**src/rtl/uart_rx_monitor.sv**
```systemverilog
// 8N1 UART receiver with a show-ahead byte FIFO. It also reports framing errors,
// overflow and end-of-line events as single-cycle pulses.
module uart_rx_monitor #(
  parameter int CLKS_PER_BIT = 434,
  parameter int FIFO_DEPTH   = 16
) (
  input  logic                          clk_i,
  input  logic                          rst_ni,
  input  logic                          rxd_i,
  input  logic                          rd_i,
  output logic [7:0]                    data_o,
  output logic                          valid_o,
  output logic [$clog2(FIFO_DEPTH):0]   count_o,
  output logic                          frame_err_o,
  output logic                          overflow_o,
  output logic                          line_o
);

  localparam int CW = $clog2(CLKS_PER_BIT);
  localparam int AW = $clog2(FIFO_DEPTH);
  localparam logic [CW-1:0] CNT_HALF = CW'(CLKS_PER_BIT/2 - 1);
  localparam logic [CW-1:0] CNT_FULL = CW'(CLKS_PER_BIT - 1);

  typedef enum logic [2:0] {IDLE, START, DATA, STOP, WAIT_HIGH} state_e;

  state_e        state_q, state_d;
  logic [CW-1:0] cnt_q, cnt_d;
  logic [2:0]    idx_q, idx_d;
  logic [7:0]    sr_q, sr_d;
  logic          rx_meta, rxs;
  logic          push, ferr;

  // Two-flop synchronizer; idles high so reset does not look like a start bit.
  always_ff @(posedge clk_i or negedge rst_ni) begin
    if (!rst_ni) begin
      rx_meta <= 1'b1;
      rxs     <= 1'b1;
    end else begin
      rx_meta <= rxd_i;
      rxs     <= rx_meta;
    end
  end

  always_ff @(posedge clk_i or negedge rst_ni) begin
    if (!rst_ni) begin
      state_q <= IDLE;
      cnt_q   <= '0;
      idx_q   <= '0;
      sr_q    <= '0;
    end else begin
      state_q <= state_d;
      cnt_q   <= cnt_d;
      idx_q   <= idx_d;
      sr_q    <= sr_d;
    end
  end

  always_comb begin
    state_d = state_q;
    cnt_d   = (cnt_q == '0) ? cnt_q : cnt_q - 1'b1;
    idx_d   = idx_q;
    sr_d    = sr_q;
    push    = 1'b0;
    ferr    = 1'b0;
    case (state_q)
      IDLE: if (!rxs) begin
        state_d = START;
        cnt_d   = CNT_HALF;
      end
      START: if (cnt_q == '0) begin
        if (!rxs) begin
          state_d = DATA;
          cnt_d   = CNT_FULL;
          idx_d   = '0;
        end else begin
          state_d = IDLE;
        end
      end
      DATA: if (cnt_q == '0) begin
        sr_d[idx_q] = rxs;
        cnt_d       = CNT_FULL;
        if (idx_q == 3'd7) state_d = STOP;
        else               idx_d   = idx_q + 3'd1;
      end
      STOP: if (cnt_q == '0) begin
        if (rxs) begin
          push    = 1'b1;
          state_d = IDLE;
        end else begin
          ferr    = 1'b1;
          state_d = WAIT_HIGH;
        end
      end
      WAIT_HIGH: if (rxs) state_d = IDLE;
      default: state_d = IDLE;
    endcase
  end

  logic [7:0]  mem [FIFO_DEPTH];
  logic [AW-1:0] wr_ptr, rd_ptr;
  logic [AW:0]   count_q;
  logic          full, pop, wr_en;

  assign full    = (count_q == (AW+1)'(FIFO_DEPTH));
  assign valid_o = (count_q != '0);
  assign pop     = rd_i && valid_o;
  // A pop in the same cycle frees a slot, so a full FIFO still accepts the push.
  assign wr_en   = push && (!full || pop);
  assign count_o = count_q;
  assign data_o  = valid_o ? mem[rd_ptr] : 8'h00;

  always_ff @(posedge clk_i) begin
    if (wr_en) mem[wr_ptr] <= sr_q;
  end

  always_ff @(posedge clk_i or negedge rst_ni) begin
    if (!rst_ni) begin
      wr_ptr      <= '0;
      rd_ptr      <= '0;
      count_q     <= '0;
      frame_err_o <= 1'b0;
      overflow_o  <= 1'b0;
      line_o      <= 1'b0;
    end else begin
      if (wr_en) wr_ptr <= wr_ptr + 1'b1;
      if (pop)   rd_ptr <= rd_ptr + 1'b1;
      case ({wr_en, pop})
        2'b10:   count_q <= count_q + 1'b1;
        2'b01:   count_q <= count_q - 1'b1;
        default: count_q <= count_q;
      endcase
      frame_err_o <= ferr;
      overflow_o  <= push && full && !pop;
      line_o      <= wr_en && (sr_q == 8'h0A);
    end
  end

endmodule

```
**config.mk**
```make
export PLATFORM = ihp-sg13g2
export DESIGN_NAME = uart_rx_monitor
export DESIGN_NICKNAME = d
export VERILOG_FILES = /design/src/rtl/uart_rx_monitor.sv
export SDC_FILE = /design/constraint.sdc
export NUM_CORES = 1
export LEC_CHECK = 0
export BUFFER_PORTS_ARGS = -buffer_cell sg13g2_buf_2
export CORE_MARGIN = 22
export CORE_UTILIZATION = 58
export CTS_CLUSTER_SIZE = 4
export DETAILED_ROUTE_END_ITERATION = 10
export PLACE_DENSITY_LB_ADDON = 0.3
export SLEW_MARGIN = 30
export SYNTH_ARGS = -nofsm -noshare
export SYNTH_HDL_FRONTEND = slang
export SYNTH_SLANG_ARGS = --single-unit
```
**constraint.sdc**
```tcl
create_clock -name clk_i -period 3.25 [get_ports clk_i]
set_clock_uncertainty 0.15 [all_clocks]
set_input_delay 0.1625 -clock clk_i [delete_from_list [all_inputs] [get_ports clk_i]]
set_output_delay 0.1625 -clock clk_i [all_outputs]
set_load 0.005 [all_outputs]
```
## After elaboration in Yosys (flattened, before gate mapping)

Memories as Yosys holds them, arrays and structs flattened.
Index checks and enable logic that the tools add are counted.

- Register bits: 41
- Bits in writable memories: 128
- Input port bits: 4
- Output and inout bits: 17
- Word-level logic and storage cells: 88
- Memories: 1

Memories:

| memory | words | width | read ports | clocked after Yosys merged registers in | wr ports | RTL line | RTL |
|---|---|---|---|---|---|---|---|
| mem | 16 | 8 | 1 | 0 | 1 | 99 | `logic [7:0] mem [FIFO_DEPTH];` |

- Add/sub/neg operators: 6
- Order comparisons: 2
- Eq/ne operators: 17
- Mux-type cells: 33
- Reduce and logical (&&, ||, !) cells: 17

Operators by type and width:

| operator | number |
|---|---|
| $mux 9 | 5 |
| $mux 3 | 11 |
| $pmux 9 s3 | 1 |
| $ne 2x2->1 const B | 8 |
| $pmux 3 s5 | 1 |
| $pmux 5 s2 | 1 |
| $logic_not 9->1 | 1 |
| $mux 1 | 9 |
| $sub 9x1->9 const B | 1 |
| $add 4x1->4 const B | 2 |
| $bwmux 8 | 1 |
| $eq 8x4->1 const B | 1 |
| $mux 8 | 1 |
| $eq 3x2->1 const B | 2 |
| $eq 3x3->1 const B | 2 |
| $logic_and 1x1->1 | 6 |
| $pmux 3 s2 | 1 |
| $reduce_and 6->1 | 1 |
| $add 5x1->5 const B | 1 |
| $eq 5x5->1 const B | 1 |
| $reduce_and 5->1 | 1 |
| $reduce_bool 5->1 | 1 |
| $sub 5x1->5 const B | 1 |
| $lt 3x4->1 const B | 1 |
| 12 further kinds | 14 |

## Depth between registers and ports, before layout

Gate-level depths: netlist (run 1).

- Depth in word-level cells: 6
- Depth in mapped cells: 8
- Mapped depth without buffers: 5

## Worst setup path before layout (run 1)

Ideal clock, no wire load.

- Path type: reg-to-reg
- Start: register cnt_q[0]
- End: memory mem[0][1]
- Setup time: 0.122 ns
- Data arrival time: 1.334 ns
- Required time: 2.978 ns
- Setup slack: 1.644 ns
- Cell stages (with the launch flop): 9
- Cells stage by stage: dfrbpq_1 or4_1 buf_4 or3_1 buf_4 or4_1 nor3_2 buf_8 mux2_1

- Word-level cells in the longest chain between the ends: 6

Ends and longest elaborated chain:

| element | RTL line | RTL |
|---|---|---|
| start: declaration | 27 | `logic [CW-1:0] cnt_q, cnt_d;` |
| start signal: assignment | 52 | `cnt_q <= cnt_d;` |
| $logic_not 9->1 | 85 | `STOP: if (cnt_q == '0) begin` |
| $mux 1 | 85 |  |
| $mux 1 | 65 | `case (state_q)` |
| $logic_and 1x1->1 | 108 | `assign wr_en = push && (!full \|\| pop);` |
| $mux 1 | 113 | `if (wr_en) mem[wr_ptr] <= sr_q;` |
| $mux 1 (not written as such) | 113 |  |
| end: declaration | 99 |  |

Every way passes these cells.

## Final worst setup path (run 1)

- Start: register state_q[1]
- End: memory mem[2][5]

- Word-level cells in the longest chain between the ends: 5

Ends and longest elaborated chain:

| element | RTL line | RTL |
|---|---|---|
| start: declaration | 26 | `state_e state_q, state_d;` |
| start signal: assignment | 51 | `state_q <= state_d;` |
| $eq 3x2->1 | 65 |  |
| $mux 1 | 65 |  |
| $logic_and 1x1->1 | 108 |  |
| $mux 1 | 113 |  |
| $mux 1 (not written as such) | 113 |  |

Every way passes these cells.

==> results.txt, run 1 <==
status -> finished with violations
failing checks -> fanout limit
WL/cell -> 30.59 um
Post-Syn Instances -> 589
final setup vio count -> 0
max-slew violations -> 0
NumNets Final -> 775
I/O pins -> 21
Post-CTS Hold Buffers -> 2
Avg Inst Size Synth -> 25.04 um2
largest net degree at the start of global routing -> 17
full die area -> 41400 um2
sequential share of power -> 50.0%
DR pass1 iterations -> 4
Sw Ratio -> 17.49%
FF+latch count, synth -> 169
Routed Antenna Nets -> 0
Tightest Hold Check Type -> in -> reg
Max Fanout on Critical Path -> 8
sequential-to-total area share from yosys stat -> 56.13%
final wirelength -> 23800 um
layout cell share with drive strength beyond 1 -> 10.28%
DR WL Metal4 -> 547 um
Critical Path End Type -> flip-flop
fin util -> 67.61%
WL Metal3 -> 10040 um
min Tclk post-route -> 2291 ps
Die Y-Extent -> 203.5 um
antenna cells -> 0
vias in the first global route -> 5365
vias per inst -> 6.226
max layer used -> Metal4
DP Cell Count -> 718
setup tns final -> 0 ps
Final Power -> 6.107 mW
Startpoint Class -> flip-flop
tap cells -> 0
Pleak -> 636.8 nW
initial antenna violation count -> 0
Crit Path Class -> reg -> reg
Synth cell types -> 35
cts repair resizes -> 0
Die Wd -> 203.5 um
WP data required -> 3350 ps
Core Area -> 25300 um2
wire length on Metal2 -> 13210 um
synth warn -> 1
ys flop type -> dfrbpq_1
routed vias -> 4844
clock tree buffer depth -> 3
DPL Wire Length -> 17030 um
clock latency on the worst-skew pair -> 370 ps
Fin. Hold Viols -> 0
Comb pwr share -> 15.0%
Max-cap violations -> 0
worst setup margin -> 958.7 ps
Clock power frac -> 35.0%
GRT Overall Usage -> 7.857%
f_max -> 436.4 MHz
CTS Buf Count -> 49
Clk pin slew, worst setup/hold paths -> 30 ps
first-pass GRT wire length -> 37590 um
peak supply drop -> 2713 uV
sw power -> 1.068 mW
DRC -> 0
leading area contributor after synthesis -> dfrbpq_1
post-CTS setup buffer count -> 0
measured slew at the worst slew-check pin -> 639.0 ps
CTS tree -> done
Overflow after GRT -> 0
Area Growth Syn to Fin -> 15.97%
Internal -> 5.038 mW
top-area cell type share of the netlist area -> 56.13%
number of max-fanout violations in the final report -> 1
pwr dens -> 357.0 nW/um2
main area contributors after synthesis -> dfrbpq_1, mux2_1, mux4_1, buf_1, buf_4
Worst Path Arrival -> 2390 ps
drt initial violations -> 257
Slew HR -> 74.52%
part of the cycle the worst path needs -> 70.50%
final cell count without fillers -> 778
clk sinks -> 169
Initial Utilization -> 58.30%
Root Buffer -> buf_8
Port Buffers -> 20
H-tree depth -> 5
row count -> 42
Mapped Area -> 14750 um2
RSZ-0062 raised after global routing -> false
pre-CTS WS -> 1016 ps
Final Wtd Congestion -> 0.4734
-- cell families (layout without fill, tap and decap cells) --
logic type                after synthesis  after routing  share of synthesized area [%]
buffers and inverters                  76            138                          4.970
other                                   1            128                        0.04921
xor gates and xnor gates               13             13                          1.279
and+or+nand+nor                       123            123                          8.242
AOI/OAI and AO/OA                      28             28                          1.894
muxes                                 179            179                          27.43
DFF                                   169            169                          56.13
-- critical path: stages (launching register included) --
cell      delay [ps]
dfrbpq_1         220
nor2b_1          260
nand3_1          420
or4_1            370
nor3_2           470
mux2_1           260
-- per-layer routing --
| metal | vias to the layer above | global-route usage [%] |
|---|---|---|
| Metal1 | 2545 | - |
| Metal2 | 2215 | 20.25 |
| Metal3 | 84 | 12.07 |
| Metal4 | 0 | 0.04277 |
| Metal5 | - | 0 |
-- flip-flops by register name, indices dropped and copies added (netlist names), 3 cells and up --
name	cells
mem	128
cnt_q	9
sr_q	8
count_o	5
rd_ptr	4
wr_ptr	4
idx_q	3
state_q	3
-- metrics by stage --
| stage | cell area [um2] | hold slack, ps |
|---|---|---|
| final | 17100 | 36.84 |
| after global routing | 17100 | 27.34 |
| after CTS | 17100 | 2.100 |
| after detailed placement | 15520 | 38.85 |
| after global placement | 15520 | 35.36 |
| after floorplan | 15670 | 33.58 |
-- Yosys cell counts, types with 5 or more instances --
cell      number
dfrbpq_1     169
mux2_1       139
mux4_1        40
buf_1         34
nand2_1       21
nor2_1        15
o21ai_1       15
buf_4         14
and2_1        12
inv_1         12
nand3_1       12
buf_2         11
nor2b_1       11
xnor2_1       11
nor3_1        10
a21oi_1        6
nor4_1         6
buf_8          5
nor3_2         5
-- placed cells by master (no fill, tap or decap), types with 2 or more instances in the layout --
cell type	instances
dfrbpq_1	169
mux2_1	139
tiehi	128
buf_1	46
mux4_1	40
buf_8	33
inv_1	21
nand2_1	21
buf_2	20
buf_16	16
nor2_1	15
o21ai_1	15
and2_1	12
nand3_1	12
nor2b_1	11
xnor2_1	11
nor3_1	10
nor4_1	6
a21oi_1	6
nor3_2	5
nand2b_1	4
nand4_1	4
and3_1	4
and4_1	4
or4_1	3
or2_1	3
a221oi_1	3
nor4_2	3
a22oi_1	3
or3_1	2
xor2_1	2
nor2b_2	2
dlygate4sd3_1	2
-- power groups by stage --
| stage | clock [mW] | combinational [mW] | sequential, mW |
|---|---|---|---|
| after CTS | 2.15 | 0.913 | 3.05 |
| after global routing | 2.26 | 0.958 | 3.07 |
| after detailed placement | 0 | 0.909 | 3.07 |
| final | 2.14 | 0.914 | 3.06 |
| after floorplan | 0 | 0.832 | 3.01 |
| after global placement | 0 | 0.893 | 3.06 |
-- final cells by class --
type | count | area, um2
flip-flops and latches | 169 | 8279
fillers | 1076 | 8196
multi-input cells | 343 | 5730
clock buffers | 49 | 1504
tie cells | 128 | 929.0
repair buffers | 68 | 547.9
inverters | 12 | 65.32
clock inverters | 9 | 48.99
-- worst paths after layout --
path	startpoint	to	slack (ps)	cells past startpoint
worst min-delay path	rd_i	rd_ptr[1]$_DFFE_PN0P_	40	4
worst min register to register	rx_meta$_DFF_PN1_	rxs$_DFF_PN1_	40	0
worst max register to register	state_q[1]$_DFFE_PN0P_	mem[2][5]$_DFFE_PP_	960	5
max in group asynchronous	rst_ni	count_o[1]$_DFFE_PN0P_	1810	6
min in group asynchronous	rst_ni	sr_q[7]$_DFFE_PN0P_	230	2
worst max-delay path	state_q[1]$_DFFE_PN0P_	mem[2][5]$_DFFE_PP_	960	5
Power figures use the tool's default switching activity.
==> inputs of run 2 (changes only) <==
CORE_UTILIZATION = 55   (was 58)
clock period = 1.9 ns   (was 3.25 ns; I/O delays follow)
==> results.txt, run 2 (synthesis results as in run 1) <==
status -> finished with violations
Setup crit end -> mem[1][6]$_DFFE_PP_
Worst Path Arrival -> 1880 ps
DR pass1 iterations -> 6
cell mode on critical path -> or4_1
fin util -> 65.55%
Pleak -> 701.1 nW
Tightest Hold Check Type -> in -> reg
Internal -> 8.710 mW
Die Wd -> 207.8 um
I/O pins -> 21
row count -> 43
GRT Overall Usage -> 7.277%
DRC -> 0
Fin. Hold Viols -> 0
worst reg2reg path depth -> 6
worst hold slack -> 48.40 ps
Biggest register -> mem
NumNets Final -> 800
Max-cap violations -> 0
first-pass GRT wire length -> 35890 um
commonest cells after routing, fill and taps aside -> dfrbpq_1, mux2_1, tiehi
min Tclk post-route -> 1781 ps
Comb pwr share -> 15.4%
failing checks -> fanout limit
worst setup path startpoint -> cnt_q[0]$_DFF_PN0_
antenna cells -> 0
DPL Wire Length -> 16840 um
full die area -> 43160 um2
WP data required -> 2000 ps
sw power -> 1.836 mW
max-slew violations -> 0
Clk pin slew, worst setup/hold paths -> 30 ps
clock latency on the worst-skew pair -> 370 ps
Clock power frac -> 34.8%
Critical Path, Cell by Cell -> or4_1 -> or3_1 -> or4_1 -> nor3_2 -> buf_2 -> mux2_1
max reg flops -> 128
drt initial violations -> 159
setup tns final -> 0 ps
Startpoint Class -> flip-flop
slowest cell delay on critical path -> 320 ps
Port Buffers -> 20
measured slew at the worst slew-check pin -> 378.9 ps
Critical R2R Launch -> cnt_q[0]$_DFF_PN0_
Slew HR -> 84.89%
Crit Path Class -> reg -> reg
commonest non-fill, non-tap cell in the layout -> dfrbpq_1
Hold Crit Start -> rxd_i
largest net degree at the start of global routing -> 17
sequential share of power -> 49.9%
final setup vio count -> 0
Overflow after GRT -> 0
Max Fanout on Critical Path -> 8
f_max -> 561.6 MHz
R2R setup slack -> 120 ps
Core Area -> 26600 um2
routed vias -> 4785
WL/cell -> 28.21 um
layout cell share with drive strength beyond 1 -> 12.95%
clock tree buffer depth -> 3
CTS tree -> done
CTS Buf Count -> 49
number of max-fanout violations in the final report -> 1
Initial Utilization -> 55.44%
DP Cell Count -> 741
Final Wtd Congestion -> 0.4643
tap cells -> 0
Area Growth Syn to Fin -> 18.24%
clk sinks -> 169
Die Y-Extent -> 207.8 um
biggest regs -> mem: 128 flops, cnt_q: 9 flops, sr_q: 8 flops
vias per inst -> 5.959
final wirelength -> 22650 um
Slowest-stage cell, CP -> or4_1
Routed Antenna Nets -> 0
H-tree depth -> 5
Sw Ratio -> 17.41%
Root Buffer -> buf_8
final cell count without fillers -> 803
initial antenna violation count -> 0
RSZ-0062 raised after global routing -> false
Critical Path End Type -> flip-flop
pwr dens -> 604.7 nW/um2
Critical R2R Capture -> mem[1][6]$_DFFE_PP_
peak supply drop -> 6090 uV
part of the cycle the worst path needs -> 93.72%
vias in the first global route -> 5337
## run 2: cell count changes in the layout (fill, tap and decap cells not counted), sizes merged
cell,previous run,this run
buf,115,139
dlygate4sd3,2,3
## run 2: per-layer routing
metal / wire length, um / global-route usage, % / vias to the layer above / share of wire (%)
Metal1: - / - / 2591 / -
Metal2: 12480 / 18.23 / 2159 / 55
Metal3: 9970 / 11.62 / 33 / 44
Metal4: 190 / 0 / 2 / 0.84
Metal5: 5 / 0 / - / 0.022
## run 2: final cells by class
cell class / instances / area [um2]
fill: 1169 / 9165
sequential: 169 / 8283
multi-input combinational: 343 / 5735
clock buffer: 49 / 1504
tie: 128 / 929.0
timing repair buffer: 93 / 874.5
inverter: 12 / 65.32
clock inverter: 9 / 48.99
## run 2: repair_timing
item / CTS / global route
resized for setup: 1 / 2
setup buffers: 0 / 1
endpoints found under the hold margin: 10 / 0
pin swaps: 0 / 2
hold buffers: 3 / 0
endpoints found under the setup margin: 2 / 12
## run 2: worst max-delay path: cells and delay by family (launching register included)
| family | cells | cell delay [ps] |
|---|---|---|
| AND/OR/NAND/NOR | 4 | 920 |
| buffers and inverters | 1 | 190 |
| flip-flops | 1 | 210 |
| multiplexers | 1 | 190 |
## run 2: power by group through the flow
stage	Sequential (mW)	Combinational [mW]	Clock [mW]
after floorplan	5.15	1.42	0
after global placement	5.29	1.61	0
after detailed placement	5.30	1.62	0
after CTS	5.26	1.62	3.70
after global routing	5.28	1.70	3.86
final	5.26	1.62	3.67
## run 2: how the worst min path moves through the flow
stage | to | slack [ps] | cells after the start
2_1_floorplan | rx_meta$_DFF_PN1_ | -4 | 1
3_5_place_dp | rxs$_DFF_PN1_ | 40 | 0
6_report | rx_meta$_DFF_PN1_ | 50 | 3
5_1_grt | rx_meta$_DFF_PN1_ | 40 | 3
4_1_cts | rx_meta$_DFF_PN1_ | 20 | 3
3_3_place_gp | rxs$_DFF_PN1_ | 40 | 0
## run 2: metrics by stage
stage / worst slack [ps] / power, mW / cell area [um2]
2_1_floorplan: 293.8 / 6.575 / 15670
3_3_place_gp: 135.4 / 6.893 / 15810
3_5_place_dp: 131.3 / 6.918 / 15810
4_1_cts: 16.47 / 10.58 / 17420
5_1_grt: 0.4161 / 10.83 / 17440
6_report: 119.2 / 10.55 / 17440
==> inputs of run 3 (changes only) <==
CELL_PAD_IN_SITES_DETAIL_PLACEMENT = 1   (was unset)
CELL_PAD_IN_SITES_GLOBAL_PLACEMENT = 2   (was unset)
CORE_UTILIZATION = 42   (was 55)
CTS_CLUSTER_DIAMETER = 30   (was unset)
==> results.txt, run 3 (synthesis results as in run 1) <==
status -> finished with violations
failing checks -> fanout limit
Port Buffers -> 20
final setup vio count -> 0
Hold Crit Start -> rxd_i
Worst Hold End -> rx_meta$_DFF_PN1_
I/O pins -> 21
Initial Utilization -> 42.54%
setup tns final -> 0 ps
clock tree buffer depth -> 3
min Tclk post-route -> 1822 ps
R2R setup slack -> 80 ps
GRT Overall Usage -> 6.596%
final wirelength -> 26190 um
pwr dens -> 604.2 nW/um2
H-tree depth -> 5
Root Buffer -> buf_8
cell mode on critical path -> or4_1
Critical R2R Capture -> mem[3][3]$_DFFE_PP_
worst setup margin -> 78.19 ps
DRC -> 0
tap cells -> 0
clock latency on the worst-skew pair -> 370 ps
layout cell share with drive strength beyond 1 -> 12.98%
drt initial violations -> 140
Crit Path Class -> reg -> reg
full die area -> 53540 um2
CTS tree -> done
critical path depth in cells -> 5
commonest cells after routing, fill and taps aside -> dfrbpq_1, mux2_1, tiehi
worst hold slack -> 42.96 ps
Startpoint Class -> flip-flop
biggest regs -> mem: 128 flops, cnt_q: 9 flops, sr_q: 8 flops
DP Area -> 15820 um2
Critical Path, Cell by Cell -> or4_1 -> or3_1 -> or4_1 -> nor2_2 -> mux2_1
Worst path top cell family by delay -> simple AND/OR/NAND/NOR gates
NumNets Final -> 806
Slowest-stage cell, CP -> nor2_2
Area Growth Syn to Fin -> 18.48%
Die Wd -> 231.4 um
final cell count without fillers -> 809
Max Fanout on Critical Path -> 8
Final Power -> 10.56 mW
max reg flops -> 128
antenna cells -> 0
RSZ-0062 raised after global routing -> false
Tightest Hold Check Type -> in -> reg
peak supply drop -> 4804 uV
number of max-fanout violations in the final report -> 1
CTS Buf Count -> 49
measured slew at the worst slew-check pin -> 376.2 ps
fin util -> 50.40%
Critical R2R Launch -> cnt_q[0]$_DFF_PN0_
Biggest register -> mem
Routed Antenna Nets -> 0
hold depth -> 3
part of the cycle the worst path needs -> 95.88%
DP Cell Count -> 743
worst path bufs/invs -> 0
Clk pin slew, worst setup/hold paths -> 30 ps
final instance area -> 17470 um2
max-slew violations -> 0
row count -> 49
vias in the first global route -> 5629
pre-CTS WS -> 77.91 ps
Die Y-Extent -> 231.4 um
worst reg2reg path depth -> 5
Critical Path End Type -> flip-flop
Core Area -> 34670 um2
Fin. Hold Viols -> 0
WP data required -> 2000 ps
WL/cell -> 32.37 um
Overflow after GRT -> 0
Max-cap violations -> 0
first-pass GRT wire length -> 40570 um
DR pass1 iterations -> 4
clk sinks -> 169
slowest cell delay on critical path -> 330 ps
DPL Wire Length -> 19060 um
routed vias -> 4970
largest net degree at the start of global routing -> 17
initial antenna violation count -> 0
Slew HR -> 85.00%
Pleak -> 1129 nW
commonest non-fill, non-tap cell in the layout -> dfrbpq_1
Final Wtd Congestion -> 0.4672
vias per inst -> 6.143
Worst Path Arrival -> 1920 ps
f_max -> 548.9 MHz
==> run 3: worst max-delay path by stage <==
stage / slack (ps) / endpoint / start
after floorplan: 290 / mem[0][1]$_DFFE_PP_ / cnt_q[0]$_DFF_PN0_
after global placement: 120 / mem[3][4]$_DFFE_PP_ / cnt_q[0]$_DFF_PN0_
after detailed placement: 80 / idx_q[0]$_DFFE_PN0P_ / cnt_q[0]$_DFF_PN0_
after CTS: 60 / idx_q[0]$_DFFE_PN0P_ / cnt_q[0]$_DFF_PN0_
after global routing: 3 / data_o[4] / count_o[1]$_DFFE_PN0P_
final: 80 / mem[3][3]$_DFFE_PP_ / cnt_q[0]$_DFF_PN0_
==> run 3: layout make-up <==
class                   count  area [um2]
inverters                  12       65.32
repair buffers             99       914.5
flip-flops and latches    169        8283
clock buffers              49        1504
fillers                  2052       17200
clock inverters             9       48.99
multi-input cells         343        5730
tie cells                 128       929.0
==> run 3: where the power goes <==
| part | internal, mW | switching, mW |
|---|---|---|
| clock | 2.51 | 1.19 |
| combinational | 1.10 | 0.498 |
| sequential | 5.06 | 0.206 |
==> run 3: worst register-to-register path, stage delays in order (launching register included) <==
cell and delay [ps]:
dfrbpq_1 220, or4_1 240, or3_1 210, or4_1 320, nor2_2 330, mux2_1 240
==> run 3: repair_timing <==
item | CTS | global route
resized for setup | 2 | 0
setup endpoints to repair | 6 | 10
hold buffers | 3 | 0
endpoints found under the hold margin | 8 | 0
pin swaps | 0 | 2
gates cloned | 0 | 0
setup buffers | 0 | 5
==> run 3: metal layers <==
metal	wire, um	vias up	part of all wire, %	GRT usage [%]
Metal1	-	2601	-	-
Metal2	14420	2334	55	16.45
Metal3	11570	35	44	10.58
Metal4	197	0	0.75	0
Metal5	0	-	0	0
